--- src/rtl/fib_sequencer.sv ---
`default_nettype none
// +----------------------------------------------------------------------+
// | Module   : fib_sequencer                                             |
// | Brief    : Fibonacci term generator, single-step or prescaled        |
// |            auto-run, valid/ready output, wrap or halt on overflow.   |
// | Revision : 1.0                                                       |
// +----------------------------------------------------------------------+
module fib_sequencer #(
    parameter int               WIDTH     = 12,
    parameter int               PRESCALE  = 50000000,
    parameter int               HALT_MODE = 0,
    parameter logic [WIDTH-1:0] SEED0     = '0,
    parameter logic [WIDTH-1:0] SEED1     = WIDTH'(1)
) (
    input  logic             SYSTEM_CLOCK,
    input  logic             RESET_N,
    input  logic             run,
    input  logic             step,
    input  logic             clear,
    output logic [WIDTH-1:0] fib_out,
    output logic [7:0]       fib_index,
    output logic             out_valid,
    input  logic             out_ready,
    output logic             overflow,
    output logic             halted
);

    localparam int                c_ps_w    = $clog2(PRESCALE);
    localparam logic [c_ps_w-1:0] c_ps_last = c_ps_w'(PRESCALE - 1);

    typedef enum logic [0:0] {
        S_RUN  = 1'b0,
        S_HALT = 1'b1
    } state_t;

    state_t            r_state;
    logic [WIDTH-1:0]  r_a;
    logic [WIDTH-1:0]  r_b;
    logic              r_b_inv;
    logic [7:0]        r_index;
    logic              r_valid;
    logic              r_overflow;
    logic              r_halted;
    logic [c_ps_w-1:0] r_ps;
    logic              r_s1;
    logic              r_s2;
    logic              r_s3;

    logic              w_step_pulse;
    logic              w_active;
    logic              w_tick;
    logic              w_ev;
    logic              w_accept;
    logic              w_handshake;
    logic [WIDTH:0]    w_sum;

    assign w_step_pulse = r_s2 & ~r_s3;
    assign w_active     = run && (r_state == S_RUN);
    assign w_tick       = w_active && (r_ps == c_ps_last);
    assign w_ev         = w_step_pulse | w_tick;
    assign w_handshake  = r_valid && out_ready;
    assign w_accept     = w_ev && (r_state == S_RUN) && (!r_valid || out_ready);
    // One extra bit so the carry flags a successor that no longer fits.
    assign w_sum        = {1'b0, r_a} + {1'b0, r_b};

    always_ff @(posedge SYSTEM_CLOCK or negedge RESET_N) begin
        if (!RESET_N) begin
            r_state    <= S_RUN;
            r_a        <= SEED0;
            r_b        <= SEED1;
            r_b_inv    <= 1'b0;
            r_index    <= 8'd0;
            r_valid    <= 1'b0;
            r_overflow <= 1'b0;
            r_halted   <= 1'b0;
            r_ps       <= '0;
            r_s1       <= 1'b0;
            r_s2       <= 1'b0;
            r_s3       <= 1'b0;
        end else begin
            // The synchroniser keeps running through clear so a held step cannot re-fire.
            r_s1 <= step;
            r_s2 <= r_s1;
            r_s3 <= r_s2;

            if (clear) begin
                r_state    <= S_RUN;
                r_a        <= SEED0;
                r_b        <= SEED1;
                r_b_inv    <= 1'b0;
                r_index    <= 8'd0;
                r_valid    <= 1'b0;
                r_overflow <= 1'b0;
                r_halted   <= 1'b0;
                r_ps       <= '0;
            end else begin
                if (w_active) begin
                    r_ps <= (r_ps == c_ps_last) ? '0 : r_ps + c_ps_w'(1);
                end else begin
                    r_ps <= '0;
                end

                if (w_accept) begin
                    if (!r_b_inv) begin
                        r_a     <= r_b;
                        r_b     <= w_sum[WIDTH-1:0];
                        r_b_inv <= w_sum[WIDTH];
                        r_index <= (r_index == 8'hFF) ? r_index : r_index + 8'd1;
                        r_valid <= 1'b1;
                    end else if (HALT_MODE == 0) begin
                        r_a        <= SEED0;
                        r_b        <= SEED1;
                        r_b_inv    <= 1'b0;
                        r_index    <= 8'd0;
                        r_overflow <= 1'b1;
                        r_valid    <= 1'b1;
                    end else begin
                        // No new term; a term taken in this same cycle is still consumed.
                        r_state    <= S_HALT;
                        r_halted   <= 1'b1;
                        r_overflow <= 1'b1;
                        if (w_handshake) begin
                            r_valid <= 1'b0;
                        end
                    end
                end else if (w_handshake) begin
                    r_valid <= 1'b0;
                end
            end
        end
    end

    assign fib_out   = r_a;
    assign fib_index = r_index;
    assign out_valid = r_valid;
    assign overflow  = r_overflow;
    assign halted    = r_halted;

endmodule
`default_nettype wire
--- config.mk ---
export PLATFORM = asap7
export DESIGN_NAME = fib_sequencer
export DESIGN_NICKNAME = d
export VERILOG_FILES = /design/src/rtl/fib_sequencer.sv
export SDC_FILE = /design/constraint.sdc
export NUM_CORES = 1
export LEC_CHECK = 0
export BUFFER_PORTS_ARGS = -buffer_cell BUFx2_ASAP7_75t_R
export CAP_MARGIN = 40
export CORE_MARGIN = 1
export CORE_UTILIZATION = 60
export CORNER = WC
export CTS_BUF_LIST = BUFx4_ASAP7_75t_R BUFx8_ASAP7_75t_R BUFx16f_ASAP7_75t_R
export DETAILED_ROUTE_END_ITERATION = 8
export GPL_ROUTABILITY_DRIVEN = 1
export PLACE_DENSITY = 0.85
export SLEW_MARGIN = 5
export SYNTH_ARGS = -nofsm -noshare
export SYNTH_HDL_FRONTEND = slang
export SYNTH_SLANG_ARGS = --single-unit
--- constraint.sdc ---
# times in ps, capacitances in fF
create_clock -name SYSTEM_CLOCK -period 1485 [get_ports SYSTEM_CLOCK]
set_input_delay 297 -clock SYSTEM_CLOCK [delete_from_list [all_inputs] [get_ports SYSTEM_CLOCK]]
set_output_delay 297 -clock SYSTEM_CLOCK [all_outputs]
set_load 10 [all_outputs]
# Yosys cells after proc, flatten, opt, wreduce, memory -nomap -nowiden

Index checks and enable logic that the tools add are counted.

Multiplexer cells: 22
Equal/unequal tests: 3
Add/subtract/negate cells: 3
Reductions and logical operators: 10
Bitwise gates (word level): 3

Operator list:

| kind                    | count |
|---|---|
| $mux W26                | 3 |
| $mux W12                | 6 |
| $mux W8                 | 4 |
| $add A26 B1 Y26 const B | 1 |
| $eq A26 B26 Y1 const B  | 1 |
| $add A12 B12 Y13        | 1 |
| $mux W1                 | 9 |
| $add A8 B1 Y8 const B   | 1 |
| $eq A8 B8 Y1 const B    | 1 |
| $reduce_and A2 Y1       | 2 |
| $reduce_bool A2 Y1      | 2 |
| $logic_and A1 B1 Y1     | 3 |
| $ne A3 B3 Y1 const B    | 1 |
| $reduce_bool A3 Y1      | 1 |
| $and A1 B1 Y1           | 1 |
| $logic_not A1 Y1        | 1 |
| $logic_or A1 B1 Y1      | 1 |
| $not A1 Y1              | 1 |
| $or A1 B1 Y1            | 1 |

Flip-flop bits (word level): 64
Word-level logic and storage cells: 51
Output and inout port bits: 23
Input bits: 6

# Logic depth before layout (Yosys ltp)

Gate-level depths: netlist (run 1).

Depth after elaboration: 6
Gate-level depth with buffers: 8

# Least setup slack after synthesis (run 1)

No wires, ideal clock.

Path type: input to register
Start: input port out_ready
End: register r_a[9] (netlist: fib_out[9])
Path slack: 813.2 ps
Library setup time: 33.3 ps
Stages: 8
Path buffers: 2
Arrival: 638.5 ps
Data required time: 1,451.7 ps
Cells stage by stage: NOR2x1 -> OR3x1 -> OR4x1 -> NAND3x2 -> AND2x2 -> BUFx3 -> AO32x1 -> BUFx2

Word-level cells in the longest chain between the ends: 3

RTL lines:

| item                                | line | RTL |
|---|---|---|
| start, declared                     | 23   | `input logic out_ready,` |
| $logic_or A1 B1 Y1                  | 62   | `assign w_accept = w_ev && (r_state == S_RUN) && (!r_valid \|\| out_ready);` |
| $logic_and A1 B1 Y1                 | 62   |  |
| $reduce_bool A2 Y1 (no source line) | -    |  |
| end signal, assigned                | 105  | `r_a <= r_b;` |
| end, declared                       | 37   | `logic [WIDTH-1:0] r_a;` |

Every way passes these cells.
A chain may end at the register's enable or synchronous reset.

# Worst setup path after layout (run 1)

Start: input port out_ready
End: register r_b[9]

Word-level cells in the longest chain between the ends: 3

RTL lines:

| item                                | line | RTL |
|---|---|---|
| $logic_or A1 B1 Y1                  | 62   |  |
| $logic_and A1 B1 Y1                 | 62   |  |
| $reduce_bool A2 Y1 (no source line) | -    |  |
| end signal, assigned                | 106  | `r_b <= w_sum[WIDTH-1:0];` |
| end, declared                       | 38   | `logic [WIDTH-1:0] r_b;` |

Every way passes these cells.

==> results of run 1 <==
-- per-stage QoR --
step / hold slack (ps) / total power [mW] / std cells
2_1_floorplan: 67.2 / 0.0373 / 441
3_3_place_gp: 68.7 / 0.0391 / 517
3_5_place_dp: 71.8 / 0.0394 / 517
4_1_cts: 71.5 / 0.0670 / 533
5_1_grt: 74.3 / 0.0692 / 533
6_report: 71.8 / 0.0670 / 533
-- where the power goes --
| group | leakage [nW] | internal (mW) | total, mW | switching (mW) |
|---|---|---|---|---|
| Combinational | 491 | 0.00417 | 0.0122 | 0.00754 |
| Sequential | 120 | 0.0246 | 0.0266 | 0.00191 |
| Clock | 27.2 | 0.0144 | 0.0282 | 0.0138 |
-- layout by cell type (no fill, tap or decap), types with 2 or more instances in the layout --
master,Yosys,routed
OA22x2,3,3
AO32x1,7,7
INVx2,0,2
BUFx4,0,11
OA211x2,3,3
AND4x1,2,2
BUFx8,0,2
OR3x1,21,21
AO21x1,16,16
NOR2x1,9,9
MAJx2,8,8
NAND2x1,23,23
DFFASRHQNx1,64,64
OR2x2,21,21
BUFx2,22,28
XNOR2x2,17,17
AND2x2,14,14
INVx1,37,37
OAI22x1,12,12
OAI21x1,14,14
TIEHIx1,1,64
AND3x1,24,24
OA21x2,16,16
XOR2x2,6,6
OR4x1,14,14
OR5x1,6,6
AOI21x1,9,9
-- worst paths after layout --
check	slack (ps)	cells after the start	to	startpoint
max	806	8	r_b[9]$_DFFE_PN0P_	out_ready
min	72	1	r_s2$_DFF_PN0_	r_s1$_DFF_PN0_
max reg2reg	815	7	r_b[9]$_DFFE_PN0P_	r_ps[0]$_DFF_PN0_
min reg2reg	72	1	r_s2$_DFF_PN0_	r_s1$_DFF_PN0_
max in group asynchronous	1020	2	r_b[0]$_DFFE_PN1P_	RESET_N
min in group asynchronous	220	1	r_ps[20]$_DFF_PN0_	RESET_N
-- worst reg2reg max path: stages, from the launching register on --
cell	delay, ps
DFFASRHQNx1	119
OR5x1	111
OR2x2	63
OR4x1	79
NAND3x2	94
AND2x2	90
AO32x1	55
AO21x1	30
-- cell families (layout without fill, tap and decap cells) --
group | count (synthesis) | count (layout) | share of synthesized area [%]
simple gates | 136 | 136 | 22.9
flops | 64 | 64 | 44.2
xor+xnor | 23 | 23 | 6.72
compound gates | 85 | 85 | 18.1
buf+inv | 60 | 82 | 6.03
fa+ha+maj | 8 | 8 | 1.91
other cells | 2 | 65 | 0.159
-- final cells by class --
| cell class | count | area share, % |
|---|---|---|
| Multi-Input combinational cell | 252 | 44.1 |
| Tie cell | 65 | 4.60 |
| Clock inverter | 3 | 0.307 |
| Clock buffer | 13 | 2.38 |
| Tap cell | 70 | 3.30 |
| Timing Repair Buffer | 29 | 3.45 |
| Sequential cell | 64 | 39.3 |
| Inverter | 37 | 2.62 |
-- flip-flops by register name (all words and copies together), names as in the netlist --
name,count
r_b,12
r_s2,1
r_s1,1
r_b_inv,1
fib_index,8
r_s3,1
out_valid,1
overflow,1
fib_out,12
r_ps,26
-- per-layer routing --
metal  part of all wire (%)  vias up  global-route usage (%)
M1                        -     1398                       -
M2                       35     2128                    19.5
M3                       53      242                    18.8
M4                      9.1       28                    2.23
M5                      2.5        0                    2.77
M6                        0        0                       0
M7                        0        -                       0
==> results.yml, run 1 <==
timing:
  fin_crit_ps: 679
  fmax_mhz: 1470
  setup_viol: 0
  maxSlewHeadroom_pct: 13.7
  maxSlewViolCount: 0
  period_share_pct: 45.7
  rsz0062_at_grt: "no"
  setup_slack_ps: 806
  finalSetupTns_ps: 0
  finalClockSkew_ps: 8.02
  worstMarginPinSlew_ps: 276
  hold_viol: 0
global_route:
  grt_pass1_wl_mm: 1.57
  grt_overflow: 0
  grt_pass1_vias: 3464
  grt_max_degree: 36
  grt_use_total_pct: 8.87
synth:
  synth_ff_type: "DFFASRHQNx1"
  synth_most_common_cell: "DFFASRHQNx1"
  synth_area_leaders: "DFFASRHQNx1 (44%), XNOR2x2 (5.0%), AND3x1 (3.8%)"
  ys_ff_latch: 64
  yosys.area.top_type: "DFFASRHQNx1"
  synth_area_per_cell_um2: 0.145
  ys_seq_area_share_pct: 44.2
  yosysUniqueCellTypes: 33
  netlist.area_leader.share_pct: 44.2
  syn-instance-count: 378
  syn_area_um2: 54.9
  async_flop_share_pct: 100
  ys_warn_count: 1
  synth_common_cells: "DFFASRHQNx1 (64), INVx1 (37), AND3x1 (24)"
worst_setup_path:
  crit_chain: "BUFx2 > NOR2x1 > OR3x1 > OR4x1 > NAND3x2 > AND2x2 > AO32x1 > AO21x1"
  crit_type: "primary input to flop"
  worstPathRequired_ps: 1544
  critPathBufInv: 1
  crit_fanout: 15
  cp.arrival_ps: 737
  cp-start-kind: "primary input"
  worst_path_dominant_cell_family: "simple AND/OR/NAND/NOR gates"
  cp-end-kind: "flop"
  cpPeakStageDelay_ps: 94
  crit_slowest_cell: "NAND3x2"
layout:
  final_util_pct: 68.8
  antennaDiodeCount: 0
  regArea_um2: 24.3
  final_area_um2: 61.8
  area_growth_pct: 12.6
  nets: 464
  fillers: 474
  drive_above_1_share_pct: 29.4
  multi_input_comb_area_um2: 27.2
pwr:
  power_density_nw_per_um2: 1090
  p_leak_nw: 638
  ir_worst_vdd_mv: 0.391
place:
  dpl_cell_area_um2: 60.1
  dp_slack_ps: 715
  place.port_buffers: 27
  dp_hpwl_um: 682
  gp_congestion: 0.529
routing:
  wl_um: 952
  wl_m2_um: 337
  vias: 3796
  route.detailed.wl_per_inst_um: 1.79
  wl_m4_um: 87
  viasPerCell: 7.12
  drtIter0Drc: 108
  drc: 0
  m3_length_um: 502
  firstDrtPassIters: 4
  ant_nets: 0
floorplanning:
  die_w_um: 11.6
  core_um2: 89.8
  dieArea_um2: 134
  row_count: 35
  start_util_pct: 61.1
  die_y_um: 11.6
  io_pins: 29
clock_tree:
  clkLatencyLatePin_ps: 90
  cts-hold-fix-buffers: 0
  clockBufferDepth: 2
  numCtsBuffers: 9
  cts_resized: 0
  htreeDepth: 3
  clkTransAtPathRegs_ps: 29
  cts.sinks: 64
  cts_setup_buffers: 0
  cts_tree: "done"
  root_buffer: "BUFx4"
outcome:
  status: "finished, final reports clean"
worst_hold_path:
  hold_path_class: "flop to flop"
job:
  maxCapViolCount: 0
(Power assumes the default switching activity.)
==> run 2: changes to the inputs <==
- ABC_AREA: unset -> 1
- clock period: 1485 -> 670 ps (I/O delays scaled with it)
==> results.yml, run 2 <==
routing:
  drc: 0
  firstDrtPassIters: 3
  drtIter0Drc: 122
  viasPerCell: 6.24
  vias: 3874
  wl_m4_um: 86
  ant_nets: 0
  top_layer: "M5"
  route.detailed.wl_per_inst_um: 1.48
  wl_m2_um: 362
  wl_um: 920
  m3_length_um: 446
timing:
  maxSlewViolCount: 0
  rsz0062_at_grt: "no"
  finalSetupTns_ps: 0
  finalClockSkew_ps: 6.09
  hold_viol: 0
  setup_viol: 0
  fmax_mhz: 1820
  fin_crit_ps: 549
  period_share_pct: 82.0
  worstMarginPinSlew_ps: 229
  maxSlewHeadroom_pct: 28.4
synth:
  synthSimpleGateAreaFrac_pct: 30.1
  synth_common_cells: "INVx1 (67), DFFASRHQNx1 (64), NAND2x1 (60)"
  yosys.area.top_type: "DFFASRHQNx1"
  ys_seq_area_share_pct: 39.3
  synth_area_per_cell_um2: 0.137
  synth_most_common_cell: "INVx1"
  synth_fa_ha_area_share_pct: 0.213
  synth_xor_area_share_pct: 5.20
  ys_ff_latch: 64
  syn_area_um2: 61.7
  yosysUniqueCellTypes: 32
  synth_ff_type: "DFFASRHQNx1"
  syn-instance-count: 450
  netlist.area_leader.share_pct: 39.3
  synth_compound_area_share_pct: 17.2
  synth_area_leaders: "DFFASRHQNx1 (39%), NAND2x1 (8.5%), NOR2x1 (7.2%)"
  synth_comb_area_leader: "simple AND/OR/NAND/NOR gates"
  ys_warn_count: 1
  async_flop_share_pct: 100
place:
  gp_congestion: 0.522
  place_inst: 606
  dp_hpwl_um: 710
  place.port_buffers: 27
worst_setup_path:
  cp_common_cell: "NOR2x2"
  cp.arrival_ps: 606
  cpPeakStageDelay_ps: 117
  crit_type: "flop to flop"
  cp-start-kind: "flop"
  crit_chain: "NOR2x2 > NAND2x2 > NOR2x2 > AND2x4 > INVx4 > NOR2x2 > AOI21x1 > OAI21x1 > BUFx6f > NAND2x1 > OAI21x1"
  crit_fanout: 24
  cp-end-kind: "flop"
  crit_slowest_cell: "DFFASRHQNx1"
  worstPathRequired_ps: 727
  r2r_cells: 11
global_route:
  grt_pass1_vias: 3624
  grt_use_total_pct: 8.17
  grt_pass1_wl_mm: 1.60
  grt_overflow: 0
  grt_max_degree: 50
pwr:
  p_leak_nw: 702
  power_density_nw_per_um2: 1910
  ir_worst_vdd_mv: 0.850
layout:
  layout_common_cells: "INVx1 (67), DFFASRHQNx1 (64), TIEHIx1 (64), NAND2x1 (60), NOR2x1 (51)"
  largest_register_ffs: 26
  layout_commonest_cell: "INVx1"
  drive_above_1_share_pct: 20.8
  stdcell_count: 621
  nets: 549
  area_growth_pct: 11.8
  top_register: "r_ps"
  antennaDiodeCount: 0
worst_hold_path:
  min_delay_path_depth: 1
  hold_path_class: "primary input to flop"
floorplanning:
  core_um2: 101
  dieArea_um2: 147
  io_pins: 29
  start_util_pct: 61.1
  die_w_um: 12.1
  row_count: 37
  die_y_um: 12.1
clock_tree:
  cts_resized: 0
  cts-hold-fix-buffers: 0
  root_buffer: "BUFx4"
  htreeDepth: 3
  cts.sinks: 64
  numCtsBuffers: 9
  clkLatencyLatePin_ps: 90
  cts_tree: "done"
  cts_setup_buffers: 0
  clkTransAtPathRegs_ps: 31
  clockBufferDepth: 2
job:
  maxCapViolCount: 0
outcome:
  status: "finished, final reports clean"
[run 2: cell count changes after synthesis, moves of 17 or more]
cell     delta
NOR2x1     +42
NAND2x1    +37
INVx1      +30
OR2x2      -21
OR3x1      -20
BUFx2      -17
[run 2: area by class of cell]
type | count | area (um^2)
inverter | 72 | 3.34
sequential | 64 | 24.3
tie | 65 | 2.84
clock inverter | 4 | 0.248
fill | 513 | 31.9
multi-input combinational | 299 | 32.5
timing repair buffer | 32 | 2.42
clock buffer | 11 | 1.20
tap | 74 | 2.16
[run 2: critical path, delay by kind of cell, from the launching register on]
| family | cells | cell delay (ps) |
|---|---|---|
| and+or+nand+nor | 6 | 173 |
| AOI/OAI and AO/OA | 3 | 119 |
| DFF | 1 | 117 |
| buffers and inverters | 2 | 97 |
[run 2: cell families (layout without fill, tap and decap cells)]
| family | Yosys count | after routing |
|---|---|---|
| DFF | 64 | 64 |
| buffers and inverters | 85 | 119 |
| xor gates and xnor gates | 20 | 20 |
| AOI/OAI and AO/OA | 91 | 91 |
| other | 2 | 65 |
| adders and majority gates | 1 | 1 |
| and+or+nand+nor | 187 | 187 |
[run 2: per-layer routing]
layer	vias to the layer above	global-route usage, %
M1	1542	-
M2	2109	20.3
M3	197	15.4
M4	26	1.77
M5	0	2.92
M6	0	0
M7	-	0
[run 2: final timing paths]
kind | startpoint | end | slack [ps]
min in group asynchronous | RESET_N | r_ps[1]$_DFF_PN0_ | 77
max in group asynchronous | RESET_N | r_ps[14]$_DFF_PN0_ | 437
max | r_ps[0]$_DFF_PN0_ | r_b[4]$_DFFE_PN0P_ | 121
min | step | r_s1$_DFF_PN0_ | 42
min reg2reg | r_s2$_DFF_PN0_ | r_s3$_DFF_PN0_ | 67
max reg2reg | r_ps[0]$_DFF_PN0_ | r_b[4]$_DFFE_PN0P_ | 121
[run 2: metrics by stage]
stage	util (%)	hold WS, ps	total power [mW]	cell area (um^2)	worst slack [ps]
floorplan	-	67.2	0.0732	64.4	175
global placement	66.9	68.9	0.0764	67.5	131
detailed placement	66.9	69.4	0.0767	67.5	122
CTS	68.4	39.7	0.133	69.0	121
global route	68.4	34.8	0.136	69.0	96.6
finish	68.4	42.3	0.132	69.0	121
[run 2: power by group]
group          switching, mW  internal (mW)  leakage, nW
Combinational         0.0152        0.00511          560
Clock                 0.0302         0.0262         23.0
Sequential           0.00197         0.0523          119
Total                 0.0474         0.0836          702
==> run 3: changes to the inputs <==
- clock period: 670 -> 519 ps (I/O delays scaled with it)
==> results.yml, run 3 (synthesis gave the netlist of run 2 again) <==
clock_tree:
  clkTransAtPathRegs_ps: 34
  clkLatencyLatePin_ps: 91
  cts_tree: "done"
  cts.sinks: 64
  root_buffer: "BUFx4"
  numCtsBuffers: 9
  clockBufferDepth: 2
  htreeDepth: 3
worst_setup_path:
  cp-end-kind: "flop"
  cp-start-kind: "flop"
  r2r_cells: 11
  cp.arrival_ps: 562
  crit_type: "flop to flop"
  regToRegEndpoint: "fib_index[1]$_DFFE_PN0P_"
  regToRegSetupSlack_ps: 22
  crit_fanout: 5
  worstPathRequired_ps: 584
  timing.rr.start: "fib_index[0]$_DFFE_PN0P_"
layout:
  area_growth_pct: 13.5
  fillers: 526
  antennaDiodeCount: 0
  drive_above_1_share_pct: 22.6
  largest_register_ffs: 26
  final_util_pct: 69.4
  stdcell_count: 632
  layout_common_cells: "INVx1 (67), DFFASRHQNx1 (64), TIEHIx1 (64), NAND2x1 (60), NOR2x1 (51)"
  top_register: "r_ps"
  layout_commonest_cell: "INVx1"
  nets: 559
  final_area_um2: 70.0
pwr:
  power_density_nw_per_um2: 2510
  ir_worst_vdd_mv: 1.42
  power_mw: 0.176
  p_leak_nw: 719
place:
  gp_congestion: 0.514
  dp_hpwl_um: 747
  place_inst: 613
  dp_slack_ps: 15.0
  dpl_cell_area_um2: 68.1
  place.port_buffers: 27
timing:
  fmax_mhz: 2010
  period_share_pct: 95.8
  maxSlewHeadroom_pct: 50.5
  fin_crit_ps: 497
  maxSlewViolCount: 0
  finalClockSkew_ps: 6.29
  setup_slack_ps: 21.6
  worstMarginPinSlew_ps: 158
  rsz0062_at_grt: "no"
  hold-worst-slack_ps: 9.25
  finalSetupTns_ps: 0
  hold_viol: 0
  setup_viol: 0
global_route:
  grt_max_degree: 35
  grt_overflow: 0
  grt_pass1_wl_mm: 1.70
  grt_pass1_vias: 3805
  grt_use_total_pct: 8.68
routing:
  drc: 0
  vias: 3936
  route.detailed.wl_per_inst_um: 1.54
  firstDrtPassIters: 4
  wl_um: 975
  ant_nets: 0
  viasPerCell: 6.23
  drtIter0Drc: 48
floorplanning:
  die_w_um: 12.1
  io_pins: 29
  row_count: 37
  die_y_um: 12.1
  start_util_pct: 61.1
  core_um2: 101
  dieArea_um2: 147
outcome:
  status: "finished, final reports clean"
job:
  maxCapViolCount: 0
worst_hold_path:
  min_delay_path_depth: 1
  min_to: "r_s1$_DFF_PN0_"
  min_from: "step"
  hold_path_class: "primary input to flop"
[run 3: worst max-delay path: stages, from the launching register on]
cell	delay, ps
DFFASRHQNx1	117
INVx4	26
NAND2x2	20
NOR2x1	30
NAND2x2	25
NOR2x2	24
NAND2x1	25
NOR2x1	26
AND3x1	77
BUFx2	58
OAI21x1	20
NAND2x1	22
[run 3: worst max path at each step]
stage / cells after the start / slack, ps / from / end
floorplan: 12 / 24 / fib_index[0]$_DFFE_PN0P_ / fib_index[5]$_DFFE_PN0P_
CTS: 11 / 15 / fib_index[0]$_DFFE_PN0P_ / fib_index[2]$_DFFE_PN0P_
global placement: 11 / 30 / fib_index[0]$_DFFE_PN0P_ / fib_index[0]$_DFFE_PN0P_
finish: 11 / 22 / fib_index[0]$_DFFE_PN0P_ / fib_index[1]$_DFFE_PN0P_
global route: 11 / 2 / fib_index[0]$_DFFE_PN0P_ / fib_index[1]$_DFFE_PN0P_
detailed placement: 11 / 15 / fib_index[0]$_DFFE_PN0P_ / fib_index[1]$_DFFE_PN0P_
[run 3: layout make-up]
class                           instances  area (um^2)  share of cell area (%)
Timing Repair Buffer                   42         3.18                    4.54
Clock inverter                          5        0.379                   0.542
Multi-Input combinational cell        299         32.6                    46.6
Clock buffer                           11         1.20                    1.71
Sequential cell                        64         24.3                    34.7
Tap cell                               74         2.16                    3.08
Tie cell                               65         2.84                    4.06
Inverter                               72         3.34                    4.77
[run 3: repair_timing]
action                                 CTS  global route
hold buffers                             0             0
setup endpoints to repair                0             5
setup buffers                            0             3
endpoints found under the hold margin    0             0
resized for setup                        0             2
[run 3: report_power, final]
group	switching, mW	leakage [nW]	internal [mW]	total (mW)
combinational	0.0201	575	0.00747	0.0281
sequential	0.00248	119	0.0674	0.0700
clock	0.0423	25.5	0.0352	0.0775
[run 3: routing by layer]
| metal | global-route usage [%] | vias to the layer above | wire, um |
|---|---|---|---|
| M1 | - | 1562 | - |
| M2 | 20.7 | 2178 | 379 |
| M3 | 17.0 | 171 | 485 |
| M4 | 1.72 | 25 | 80 |
| M5 | 3.31 | 0 | 29 |
| M6 | 0 | 0 | 0 |
| M7 | 0 | - | 0 |
